### src/rtl/dpram_lsu_ctrl.sv
`default_nettype none
// +--------------------------------------------------------------------------+
// | dpram_lsu_ctrl: byte/half/word load-store sequencer for a 2-port x8 RAM.  |
// | Optional alignment/size checking: DPRAM_CTRL_ERR_EN.                     |
// | Rev 1.0                                                                  |
// +--------------------------------------------------------------------------+
module dpram_lsu_ctrl #(
  parameter int ADDR_W = 10
) (
  input  logic              clk,
  input  logic              rst,
  input  logic              req_valid,
  output logic              req_ready,
  input  logic              req_we,
  input  logic [1:0]        req_size,
  input  logic              req_unsigned,
  input  logic [ADDR_W-1:0] req_addr,
  input  logic [31:0]       req_wdata,
  output logic              rsp_valid,
  output logic [31:0]       rsp_rdata,
  output logic              rsp_err,
  output logic [ADDR_W-1:0] ram_addr_a,
  output logic [ADDR_W-1:0] ram_addr_b,
  output logic [7:0]        ram_din_a,
  output logic [7:0]        ram_din_b,
  output logic              ram_we_a,
  output logic              ram_we_b,
  input  logic [7:0]        ram_dout_a,
  input  logic [7:0]        ram_dout_b
);

  typedef enum logic [1:0] {IDLE, BEAT0, BEAT1, RESP} state_t;

  state_t              state;
  logic                we_q;
  logic [1:0]          size_q;
  logic                zext_q;
  logic [ADDR_W-1:0]   addr_q;
  logic [15:0]         wdata_hi;
  logic [31:0]         rbytes;

  logic [1:0]          eff_size;
  logic [ADDR_W-1:0]   eff_addr;
  logic                bad;
  logic [31:0]         beat0_bytes;
  logic [31:0]         beat1_bytes;

  always_comb begin
    eff_size = req_size;
    eff_addr = req_addr;
    bad      = 1'b0;
`ifdef DPRAM_CTRL_ERR_EN
    bad = (req_size == 2'b11) ||
          (req_size == 2'b01 && req_addr[0]) ||
          (req_size == 2'b10 && req_addr[1:0] != 2'b00);
`else
    // Without checking, illegal size behaves as word and low bits are dropped.
    if (req_size == 2'b11) eff_size = 2'b10;
    if (eff_size == 2'b01) eff_addr[0] = 1'b0;
    else if (eff_size == 2'b10) eff_addr[1:0] = 2'b00;
`endif
  end

  // Final beat's read data is folded in directly so the response is ready on RESP entry.
  assign beat0_bytes = {rbytes[31:16], ram_dout_b, ram_dout_a};
  assign beat1_bytes = {ram_dout_b, ram_dout_a, rbytes[15:0]};

  function automatic logic [31:0] extend_load(input logic [1:0] size, input logic zext,
                                              input logic [31:0] raw);
    case (size)
      2'b00:   extend_load = zext ? {24'd0, raw[7:0]}  : {{24{raw[7]}}, raw[7:0]};
      2'b01:   extend_load = zext ? {16'd0, raw[15:0]} : {{16{raw[15]}}, raw[15:0]};
      default: extend_load = raw;
    endcase
  endfunction

  always_ff @(posedge clk or posedge rst) begin
    if (rst) begin
      state      <= IDLE;
      req_ready  <= 1'b1;
      rsp_valid  <= 1'b0;
      rsp_rdata  <= '0;
      rsp_err    <= 1'b0;
      ram_addr_a <= '0;
      ram_addr_b <= '0;
      ram_din_a  <= '0;
      ram_din_b  <= '0;
      ram_we_a   <= 1'b0;
      ram_we_b   <= 1'b0;
      we_q       <= 1'b0;
      size_q     <= 2'b00;
      zext_q     <= 1'b0;
      addr_q     <= '0;
      wdata_hi   <= '0;
      rbytes     <= '0;
    end else begin
      rsp_valid  <= 1'b0;
      ram_we_a   <= 1'b0;
      ram_we_b   <= 1'b0;
      ram_addr_a <= '0;
      ram_addr_b <= '0;
      ram_din_a  <= '0;
      ram_din_b  <= '0;
      case (state)
        IDLE: begin
          if (req_valid && req_ready) begin
            we_q      <= req_we;
            size_q    <= eff_size;
            zext_q    <= req_unsigned;
            addr_q    <= eff_addr;
            wdata_hi  <= req_wdata[31:16];
            req_ready <= 1'b0;
            if (bad) begin
              state     <= RESP;
              rsp_valid <= 1'b1;
              rsp_err   <= 1'b1;
              rsp_rdata <= '0;
            end else begin
              state      <= BEAT0;
              ram_addr_a <= eff_addr;
              ram_din_a  <= req_wdata[7:0];
              ram_we_a   <= req_we;
              if (eff_size != 2'b00) begin
                ram_addr_b <= eff_addr + ADDR_W'(1);
                ram_din_b  <= req_wdata[15:8];
                ram_we_b   <= req_we;
              end
            end
          end
        end
        BEAT0: begin
          if (!we_q) rbytes[15:0] <= {ram_dout_b, ram_dout_a};
          if (size_q == 2'b10) begin
            state      <= BEAT1;
            ram_addr_a <= addr_q + ADDR_W'(2);
            ram_addr_b <= addr_q + ADDR_W'(3);
            ram_din_a  <= wdata_hi[7:0];
            ram_din_b  <= wdata_hi[15:8];
            ram_we_a   <= we_q;
            ram_we_b   <= we_q;
          end else begin
            state     <= RESP;
            rsp_valid <= 1'b1;
            rsp_err   <= 1'b0;
            rsp_rdata <= we_q ? 32'd0 : extend_load(size_q, zext_q, beat0_bytes);
          end
        end
        BEAT1: begin
          if (!we_q) rbytes[31:16] <= {ram_dout_b, ram_dout_a};
          state     <= RESP;
          rsp_valid <= 1'b1;
          rsp_err   <= 1'b0;
          rsp_rdata <= we_q ? 32'd0 : extend_load(size_q, zext_q, beat1_bytes);
        end
        RESP: begin
          state     <= IDLE;
          req_ready <= 1'b1;
          rsp_err   <= 1'b0;
          rsp_rdata <= '0;
        end
        default: begin
          state     <= IDLE;
          req_ready <= 1'b1;
        end
      endcase
    end
  end

endmodule
`default_nettype wire

### config.mk
export PLATFORM = asap7
export DESIGN_NAME = dpram_lsu_ctrl
export DESIGN_NICKNAME = d
export VERILOG_FILES = /design/src/rtl/dpram_lsu_ctrl.sv
export SDC_FILE = /design/constraint.sdc
export NUM_CORES = 1
export LEC_CHECK = 0
export ABC_AREA = 1
export BUFFER_PORTS_ARGS = -buffer_cell BUFx2_ASAP7_75t_R
export CORE_ASPECT_RATIO = 2
export CORE_MARGIN = 1
export CORE_UTILIZATION = 60
export CORNER = BC
export CTS_BUF_LIST = BUFx2_ASAP7_75t_R
export CTS_CLUSTER_SIZE = 14
export DETAILED_ROUTE_END_ITERATION = 10
export GPL_TIMING_DRIVEN = 0
export MAX_ROUTING_LAYER = M5
export PLACE_DENSITY = 0.91
export SKIP_LAST_GASP = 1
export SYNTH_ARGS = -nofsm -noshare
export SYNTH_HDL_FRONTEND = slang
export SYNTH_SLANG_ARGS = --single-unit
### constraint.sdc
# times in ps, capacitances in fF
create_clock -name clk -period 980 [get_ports clk]
set_input_delay 196 -clock clk [delete_from_list [all_inputs] [get_ports clk]]
set_output_delay 196 -clock clk [all_outputs]
set_load 0.5 [all_outputs]
# Word-level counts from Yosys, hierarchy flattened
# Index checks and enable logic that the tools add are counted.
dict set report word_totals {
  word_cells 87
  output_inout_bits 73
  register_bits 137
  in_bits 65
}
dict set report classes {
  eq_ne 10
  reduce_logical 11
  addsub 3
  n_mux 43
  bitwise 2
}
# operator count
set op_table {}
lappend op_table {{$mux W32} 7}
lappend op_table {{$pmux W32 S2} 2}
lappend op_table {{$pmux W32 S3} 1}
lappend op_table {{$mux W10} 5}
lappend op_table {{$mux W8} 5}
lappend op_table {{$pmux W10 S2} 2}
lappend op_table {{$pmux W8 S2} 2}
lappend op_table {{$add A10 B2 Y10 const B} 2}
lappend op_table {{$add A10 B1 Y10 const B} 1}
lappend op_table {{$eq A2 B2 Y1 const B} 5}
lappend op_table {{$mux W1} 10}
lappend op_table {{$pmux W1 S2} 5}
lappend op_table {{$reduce_and A2 Y1} 5}
lappend op_table {{$pmux W2 S4} 1}
lappend op_table {{$eq A2 B1 Y1 const B} 3}
lappend op_table {{$mux W2} 3}
lappend op_table {{$logic_not A2 Y1} 2}
lappend op_table {{$ne A2 B2 Y1 const B} 2}
lappend op_table {{$reduce_bool A2 Y1} 2}
lappend op_table {{$not A1 Y1} 2}
lappend op_table {{$reduce_or A2 Y1} 1}
lappend op_table {{$logic_and A1 B1 Y1} 1}

# Depth between registers and ports, before layout
# Gate-level depths: netlist (run 1).
dict set report logic_depth {
  ltp_word 9
  depth_mapped 9
  mapped_depth_nobuf 8
}

# Least setup slack after synthesis (run 1)
# Ideal clock, no wire load.
dict set report synth_timing {
  kind {input -> register}
  from {in req_valid}
  to {reg size_q[0]}
  path_stages 5
  required_ps 965.2
  path_slack_ps 673.4
  path_buffers 2
  t_arrival_ps 291.8
  setup_time_ps 14.8
  cell_sequence {AND2x2 > NAND2x1 > BUFx3 > BUFx2 > AO22x1}
}
dict set report synth_between {
  elab_chain_cells 2
}
# element line
set synth_rtl {}
lappend synth_rtl {{start, declared} 12} ;# input logic req_valid,
lappend synth_rtl {{$logic_and A1 B1 Y1} 106} ;# if (req_valid && req_ready) begin
lappend synth_rtl {{$reduce_and A2 Y1 (no source line)} -}
lappend synth_rtl {{end signal, assigned} 108} ;# size_q <= eff_size;
lappend synth_rtl {{end, declared} 36} ;# logic [1:0] size_q;
# No other way between the ends.
# A chain may end at the register's enable or synchronous reset.

# Worst setup path after layout (run 1)
dict set report layout_timing {
  from {reg rsp_rdata[6]}
  to {out rsp_rdata[6]}
}
# element line
set layout_rtl {}
lappend layout_rtl {{start, declared} 20} ;# output logic [31:0] rsp_rdata,
lappend layout_rtl {{start signal, assigned} 145} ;# rsp_rdata <= we_q ? 32'd0 : extend_load(size_q, zext_q, beat0_bytes);
lappend layout_rtl {{start signal, assigned} 153} ;# rsp_rdata <= we_q ? 32'd0 : extend_load(size_q, zext_q, beat1_bytes);
# No word-level cell between the ends.

==> impl_metrics.toml, run 1 <==
[pwr]
peakVddDrop_uv = 945
p_per_area_mw_per_mm2 = 2110
power_uw = 265
leakage_uw = 0.0598

[die]
pin_count = 138
die_width_um = 11.2
die_area_um2 = 230
core_area_um2 = 169
std_cell_rows = 68
die_h_um = 20.5
start_util = 0.609

[critical_path]
crit_fanout = 2
cp_num_buf_inv = 2
crit_cells = 2
start_kind = "flop"
crit_path_max_incr_delay_ps = 51
end_kind = "output port"
worstSetupPathType = "reg2out"
cp_cell_sequence = "INVx1 -> BUFx2"
slowest_stage = "DFFASRHQNx1"
setup.worst_path.end = "rsp_rdata[6]"
critical_path.top_delay_family = "flip-flops"
crit-reg2reg-launch = "state[0]"
rr_worst_depth = 7
r2r_slack_ps = 759
cp.arrival_ps = 133
critPathLaunch = "rsp_rdata[6]"
r2r_end = "rsp_rdata[19]"
crit_required_ps = 784

[sta]
timing.final.max_slew_violations = 0
rsz0062_at_grt = "no"
tightest_slew_ps = 111
max_freq_mhz = 3040
clock_skew_ps = 4.91
finalSetupViolations = 0
fin_crit_sh = 0.336
whs_ps = 44.6
setup_tns_ps = 0
slew_headroom = 0.655
finalCriticalPeriod_ps = 329
hold_viol = 0

[global_route]
grt_usage = 0.155
grt_max_degree = 52
gr-total-overflow = 0
grt_pass1_vias = 7228
grt_first_pass_wirelength_um = 3470

[detailed_routing]
route.m4.wl_um = 259
m3_length_um = 1120
first_pass_iters = 4
drtAntennaViolNets = 0
drc_errors = 0
wl_m2_um = 698
drt_iter0_markers = 197
num_vias = 7672
routed_wl_um = 2180
wl_per_cell_um = 1.79
via_per_inst = 6.29

[clock_tree]
path_clk_slew_ps = 27
cts_tree = "built"
holdBufCountCts = 0
ctsResizeCount = 0
cts_root_buffer = "BUFx2"
htree_levels = 4
numCtsBuffers = 17
cts_setup_buffers = 0
cts_max_path_buffers = 2
insertion_delay_ps = 60
cts.sinks = 136

[layout]
drive_above_1_share = 0.218
num-fill-cells = 877
final_cell_count_no_fill = 1220
area_delta_synth_final_pct = 22.2
layout_common_cells = "BUFx2 (186), INVx1 (176), DFFASRHQNx1 (136), TIEHIx1 (136), NOR2x1 (120)"
fin_nets = 1136
antenna_cells_inserted = 0
final_common_cell = "BUFx2"

[status]
status = "finished, final reports clean"

[synth]
syn_area_um2 = 103
yosysUniqueCellTypes = 27
synth_warnings = 1
ys_seq_area_frac = 0.503
netlist_instances = 779
syn_avg_cell_area_um2 = 0.132
synthFlopType = "DFFASRHQNx1"
synth_seq_cells = 136
async_flop_share = 1.00

[place]
io_buffers = 136
gp_congestion = 0.608
dp.cells = 1188
place_hpwl_um = 1670

[worst_hold_path]
hold_class = "reg2reg"

[run]
max_cap_violations = 0
==> stage by stage <==
stage	area, µm²	worst slack, ps	util
2_1_floorplan	108	430	-
3_3_place_gp	122	334	0.726
3_5_place_dp	123	649	0.730
4_1_cts	125	650	0.744
5_1_grt	125	642	0.744
6_report	125	651	0.744
==> worst min-delay path, cell delays in order, from the launching register on <==
cell         delay (ps)
DFFASRHQNx1          41
INVx1                 8
AO32x1               14
==> cells in the mapped netlist (3+ instances only) <==
master       number  area share
AO32x1           21       0.024
OAI21x1           9       0.010
AND2x2            9      0.0077
AND3x1           43       0.037
DFFASRHQNx1     136        0.50
OA21x2            8      0.0080
BUFx3             6      0.0051
INVx1           177       0.075
NAND2x1          38       0.032
BUFx2            32       0.023
INVx2             3      0.0017
NOR2x1          120        0.10
AO21x1          112       0.096
AOI21x1          46       0.052
==> worst min-delay path by stage <==
stage | cells after the start | start | endpoint | slack (ps)
after floorplan | 2 | wdata_hi[0] | ram_din_a[0] | 45
after CTS | 2 | wdata_hi[13] | ram_din_b[5] | 43
final | 2 | wdata_hi[13] | ram_din_b[5] | 45
after global placement | 2 | wdata_hi[6] | ram_din_a[6] | 45
after detailed placement | 2 | wdata_hi[9] | ram_din_b[1] | 46
after global routing | 2 | wdata_hi[13] | ram_din_b[5] | 46
==> routing by layer <==
metal  global-route usage  share of wire
M2                  0.260           0.32
M6                      -              0
M5                 0.0409          0.048
M4                 0.0316           0.12
M7                      -              0
M3                  0.248           0.51
==> cells by family after synthesis <==
family,count (synthesis),share of synthesized area
AND/OR/NAND/NOR,219,0.190
flip-flops,136,0.503
XOR/XNOR,2,0.00313
buffers and inverters,220,0.108
other,2,0.000853
AO/OA/AOI/OAI,200,0.195
==> report_power, final <==
group	switching (µW)	total, µW	internal, µW
Clock	80.3	112	31.9
Combinational	17.1	26.3	9.10
Sequential	0.992	127	126
==> registers in the layout (all words and copies together) (netlist names), 2 cells and up <==
register    flops
rsp_rdata      32
ram_din_a       8
state           2
ram_addr_a     10
ram_addr_b     10
rbytes         32
wdata_hi       16
size_q          2
addr_q         10
ram_din_b       8
==> area by class of cell <==
class	count	area, µm²	area share
clock buffers	18	1.31	0.0105
tie cells	137	5.99	0.0478
repair buffers	138	10.6	0.0842
inverters	180	7.95	0.0634
flip-flops and latches	136	51.6	0.411
multi-input cells	421	39.9	0.318
well taps	136	3.97	0.0316
plain buffers	40	3.15	0.0251
clock inverters	14	1.04	0.00826
Note: power is estimated with default switching activity, not from simulation.
==> run 2: changes to the inputs <==
--- a/config.mk
+++ b/config.mk
@@ -9,14 +9,14 @@
 export BUFFER_PORTS_ARGS = -buffer_cell BUFx2_ASAP7_75t_R
 export CORE_ASPECT_RATIO = 2
 export CORE_MARGIN = 1
-export CORE_UTILIZATION = 60
+export CORE_UTILIZATION = 53
 export CORNER = BC
 export CTS_BUF_LIST = BUFx2_ASAP7_75t_R
 export CTS_CLUSTER_SIZE = 14
 export DETAILED_ROUTE_END_ITERATION = 10
 export GPL_TIMING_DRIVEN = 0
 export MAX_ROUTING_LAYER = M5
-export PLACE_DENSITY = 0.91
+export PLACE_DENSITY = 0.85
 export SKIP_LAST_GASP = 1
 export SYNTH_ARGS = -nofsm -noshare
 export SYNTH_HDL_FRONTEND = slang
==> constraint.sdc (replaced) <==
# times in ps, capacitances in fF
create_clock -name clk -period 280 [get_ports clk]
set_input_delay 56 -clock clk [delete_from_list [all_inputs] [get_ports clk]]
set_output_delay 56 -clock clk [all_outputs]
set_load 0.5 [all_outputs]
==> run 2 against run 1 <==
Worst hold slack got worse by 41 ps. Sequential share of layout area is 0.14 points lower. First-iteration DRC count fell by 55%. Flip-flop and latch count unchanged. Critical path depth up 5. Clock power grew to 3.4 times the previous value. Non-clock buffer count increased by 4. Utilization shrank 8.2 points. Setup slack worse by 590 ps. Wire length is 3.2% higher. Largest cell class unchanged. Highest routed layer unchanged.
==> impl_metrics.toml, run 2 (synthesis results as in run 1) <==
[critical_path]
worstSetupPathType = "reg2reg"
cp_num_buf_inv = 2
r2r_end = "rsp_rdata[17]"
crit_fanout = 10
critPathLaunch = "state[0]"
crit-reg2reg-launch = "state[0]"
critical_path.top_delay_family = "flip-flops"
rr_worst_depth = 7
end_kind = "flop"
crit_required_ps = 327
crit_top_cell = "NOR2x1"
slowest_stage = "DFFASRHQNx1"
cp.arrival_ps = 264
cp_cell_sequence = "INVx2 -> NOR2x1 -> NAND2x2 -> OAI21x1 -> BUFx6f -> NOR2x1 -> AOI21x1"
start_kind = "flop"
crit_path_max_incr_delay_ps = 57
r2r_slack_ps = 62

[clock_tree]
numCtsBuffers = 17
cts.sinks = 136
cts_setup_buffers = 0
insertion_delay_ps = 61
cts_root_buffer = "BUFx2"
cts_max_path_buffers = 2
path_clk_slew_ps = 27
htree_levels = 4
cts_tree = "built"

[sta]
slew_headroom = 0.676
setup_ws_ps = 62.1
tightest_slew_ps = 104
clock_skew_ps = 5.28
fin_crit_sh = 0.778
finalSetupViolations = 0
timing.final.max_slew_violations = 0
max_freq_mhz = 4590
hold_viol = 0
finalCriticalPeriod_ps = 218
rsz0062_at_grt = "no"

[global_route]
grt_pass1_vias = 7183
grt_first_pass_wirelength_um = 3570
gr-total-overflow = 0
grt_usage = 0.145
grt_max_degree = 54

[status]
status = "finished, final reports clean"

[layout]
final_cell_count_no_fill = 1232
antenna_cells_inserted = 0
fin_nets = 1140
layout_common_cells = "BUFx2 (192), INVx1 (176), DFFASRHQNx1 (136), TIEHIx1 (136), NOR2x1 (120)"
final_common_cell = "BUFx2"
design_area_um2 = 126
drive_above_1_share = 0.221
reg_top3 = "rbytes: 32 flops, rsp_rdata: 32 flops, wdata_hi: 16 flops"
area_delta_synth_final_pct = 22.7

[detailed_routing]
drtAntennaViolNets = 0
first_pass_iters = 4
route.m4.wl_um = 189
via_per_inst = 6.04
m3_length_um = 1300
num_vias = 7440
drc_errors = 0
drt_iter0_markers = 88
routed_wl_um = 2250
wl_per_cell_um = 1.82
wl_m2_um = 637

[pwr]
peakVddDrop_uv = 3150
leakage_uw = 0.0599
power_uw = 914
p_per_area_mw_per_mm2 = 7260

[place]
place_area_um2 = 123
place_ws_ps = 69.3
gp_congestion = 0.629
io_buffers = 136
place_hpwl_um = 1840
dp.cells = 1196

[die]
die_area_um2 = 257
die_h_um = 21.7
std_cell_rows = 72
pin_count = 138
start_util = 0.540
die_width_um = 11.8
core_area_um2 = 190

[worst_hold_path]
hold_class = "in2async"

[run]
max_cap_violations = 0
-- run 2: final cells by class --
cell class / count / area, µm²
fillers: 1034 / 64.2
inverters: 180 / 7.95
repair buffers: 142 / 10.8
clock buffers: 20 / 1.46
clock inverters: 12 / 0.802
plain buffers: 40 / 3.15
flip-flops and latches: 136 / 51.6
multi-input cells: 421 / 39.9
well taps: 144 / 4.20
tie cells: 137 / 5.99
-- run 2: per-layer routing --
layer	vias up	part of all wire	global-route usage
M2	3994	0.28	0.194
M1	2878	-	-
M4	99	0.084	0.0363
M7	-	0	-
M3	469	0.58	0.258
M6	0	0	-
M5	0	0.056	0.0472
-- run 2: stage by stage --
stage          hold slack, ps   util  TNS [ps]
6_report                 3.92  0.662         0
2_1_floorplan            44.7      -         0
5_1_grt                 0.187  0.662         0
4_1_cts                  3.19  0.661         0
3_5_place_dp             45.9  0.649         0
3_3_place_gp             45.8  0.645     -22.8
-- run 2: worst max path at each step --
| stage | to | depth (start not counted) |
|---|---|---|
| after global placement | req_ready | 2 |
| final | rsp_rdata[17] | 7 |
| after global routing | rsp_rdata[17] | 7 |
| after floorplan | req_ready | 1 |
| after CTS | rsp_rdata[17] | 7 |
| after detailed placement | rsp_rdata[17] | 7 |
-- run 2: timing repair --
item	CTS	global route
gates resized for setup	0	0
hold buffers	0	4
hold endpoints to repair	0	4
-- run 2: power by group --
| part | leakage [µW] | internal (µW) | switching [µW] |
|---|---|---|---|
| Clock | 0.00138 | 112 | 266 |
| Combinational | 0.0444 | 32.8 | 59.4 |
| Sequential | 0.0141 | 440 | 3.24 |
==> run 3: changes to the inputs <==
--- a/config.mk
+++ b/config.mk
@@ -9,14 +9,14 @@
 export BUFFER_PORTS_ARGS = -buffer_cell BUFx2_ASAP7_75t_R
 export CORE_ASPECT_RATIO = 2
 export CORE_MARGIN = 1
-export CORE_UTILIZATION = 53
+export CORE_UTILIZATION = 58
 export CORNER = BC
 export CTS_BUF_LIST = BUFx2_ASAP7_75t_R
 export CTS_CLUSTER_SIZE = 14
 export DETAILED_ROUTE_END_ITERATION = 10
 export GPL_TIMING_DRIVEN = 0
 export MAX_ROUTING_LAYER = M5
-export PLACE_DENSITY = 0.85
+export PLACE_DENSITY = 0.88
 export SKIP_LAST_GASP = 1
 export SYNTH_ARGS = -nofsm -noshare
 export SYNTH_HDL_FRONTEND = slang
==> constraint.sdc (replaced) <==
# times in ps, capacitances in fF
create_clock -name clk -period 220 [get_ports clk]
set_input_delay 44 -clock clk [delete_from_list [all_inputs] [get_ports clk]]
set_output_delay 44 -clock clk [all_outputs]
set_load 0.5 [all_outputs]
==> run 3 against run 2 <==
Total power rose by 31%. First-iteration DRC count rose by 15%. Non-clock buffer count rose by 42. Sequential power rose by 27%. Worst hold slack improved by 1.3 ps. Via count rose by 3.2%. Flip-flop and latch count did not move. Cell area rose by 2.4%. Register-to-register slack got worse by 50 ps. Wire length fell by 1.1%. Critical path type unchanged. Largest power group unchanged.
==> impl_metrics.toml, run 3 (synthesis results as in run 1) <==
[status]
status = "finished, final reports clean"

[sta]
fin_crit_sh = 0.943
tightest_slew_ps = 111
max_freq_mhz = 4820
clock_skew_ps = 5.63
hold_viol = 0
rsz0062_at_grt = "no"
finalCriticalPeriod_ps = 207
finalSetupViolations = 0
slew_headroom = 0.654
setup_ws_ps = 12.5
setup_tns_ps = 0
timing.final.max_slew_violations = 0

[place]
gp_congestion = 0.619
dp.cells = 1190
io_buffers = 136
place_hpwl_um = 1770
place_ws_ps = 10.2

[die]
core_area_um2 = 174
start_util = 0.589
die_width_um = 11.4
std_cell_rows = 69
pin_count = 138
die_h_um = 20.8
die_area_um2 = 237

[detailed_routing]
routed_wl_um = 2220
via_per_inst = 6.06
drc_errors = 0
wl_per_cell_um = 1.75
drt_iter0_markers = 101
first_pass_iters = 4
num_vias = 7680
drtAntennaViolNets = 0

[critical_path]
crit_required_ps = 265
crit-reg2reg-launch = "state[1]"
crit_fanout = 10
cp.arrival_ps = 252
start_kind = "flop"
worstSetupPathType = "reg2reg"
rr_worst_depth = 6
r2r_end = "rbytes[3]"
r2r_slack_ps = 13
end_kind = "flop"

[pwr]
p_per_area_mw_per_mm2 = 9250
leakage_uw = 0.0623
p_int_uw = 750
seqPwrFrac = 0.473
p_sw_uw = 442
p_comb_frac = 0.112
peakVddDrop_uv = 3430
clock_power_share = 0.415
p_sw_frac = 0.371
power_uw = 1190

[layout]
antenna_cells_inserted = 0
layout_common_cells = "BUFx2 (227), INVx1 (176), DFFASRHQNx1 (136), TIEHIx1 (136), NOR2x1 (119)"
num-fill-cells = 875
final_cell_count_no_fill = 1268
final_common_cell = "BUFx2"
fin_nets = 1182
drive_above_1_share = 0.250
reg_top3 = "rbytes: 32 flops, rsp_rdata: 32 flops, wdata_hi: 16 flops"
area_delta_synth_final_pct = 25.6
utilization = 0.741

[clock_tree]
cts_root_buffer = "BUFx2"
cts_tree = "built"
cts_max_path_buffers = 2
htree_levels = 4
numCtsBuffers = 17
path_clk_slew_ps = 28
insertion_delay_ps = 60
cts.sinks = 136

[global_route]
grt_max_degree = 61
grt_first_pass_wirelength_um = 3540
grt_pass1_vias = 7395
gr-total-overflow = 0
grt_usage = 0.151

[worst_hold_path]
hold_class = "in2reg"
hold_start = "req_wdata[24]"
min_to = "wdata_hi[8]"
worstHoldPathCells = 3

[run]
max_cap_violations = 0
run 3: changes by cell type in the layout (fill, tap and decap cells not counted):
cell,change
BUFx2,+35
INVx3,+6
BUFx3,+4
INVx2,-3
INVx4,-1
INVx5,+1
NOR2x1,-1
NOR2x2,+1
run 3: how the worst max path moves through the flow:
stage,start,endpoint,cells past startpoint
after global routing,state[1],rbytes[2],6
after CTS,state[0],rsp_rdata[18],7
final,state[1],rbytes[3],6
after floorplan,state[1],rsp_rdata[16],7
after detailed placement,state[0],rsp_rdata[18],7
after global placement,rst,req_ready,2
run 3: worst max-delay path: stages (launching register included):
cell and delay (ps):
DFFASRHQNx1 55, INVx1 20, NOR2x1 20, NAND2x1 20
BUFx3 27, BUFx2 28, AO21x1 18
run 3: area by class of cell:
type | count | area, µm² | share of cell area
sequential | 136 | 51.6 | 0.400
multi-input combinational | 421 | 39.9 | 0.310
timing repair buffer | 184 | 14.0 | 0.108
inverter | 180 | 7.95 | 0.0617
tie | 137 | 5.99 | 0.0465
tap | 138 | 4.02 | 0.0312
buffer | 40 | 3.15 | 0.0244
clock buffer | 17 | 1.24 | 0.00962
clock inverter | 15 | 1.08 | 0.00837
run 3: what timing repair did:
item	CTS	global route
resized for setup	0	1
endpoints found under the setup margin	0	13
hold endpoints to repair	38	15
setup buffers	0	4
hold buffers	27	15
run 3: metal layers:
layer	vias up	wire length, µm	global-route usage
M1	2962	-	-
M2	4033	613	0.204
M3	561	1310	0.284
M4	124	193	0.0246
M5	0	104	0.0456
M6	0	0	-
M7	-	0	-
run 3: stage by stage:
stage          hold slack [ps]  cell area [µm²]
4_1_cts                  0.409              127
3_3_place_gp              45.9              122
3_5_place_dp              46.1              123
5_1_grt                  0.415              129
6_report                  5.24              129
2_1_floorplan             44.7              109
run 3: power by group through the flow:
stage | clock network, µW | logic (µW) | registers, µW
after floorplan | 0 | 72.7 | 582
after global placement | 0 | 108 | 583
after detailed placement | 0 | 114 | 582
after CTS | 500 | 125 | 564
after global routing | 523 | 141 | 565
final | 495 | 133 | 564
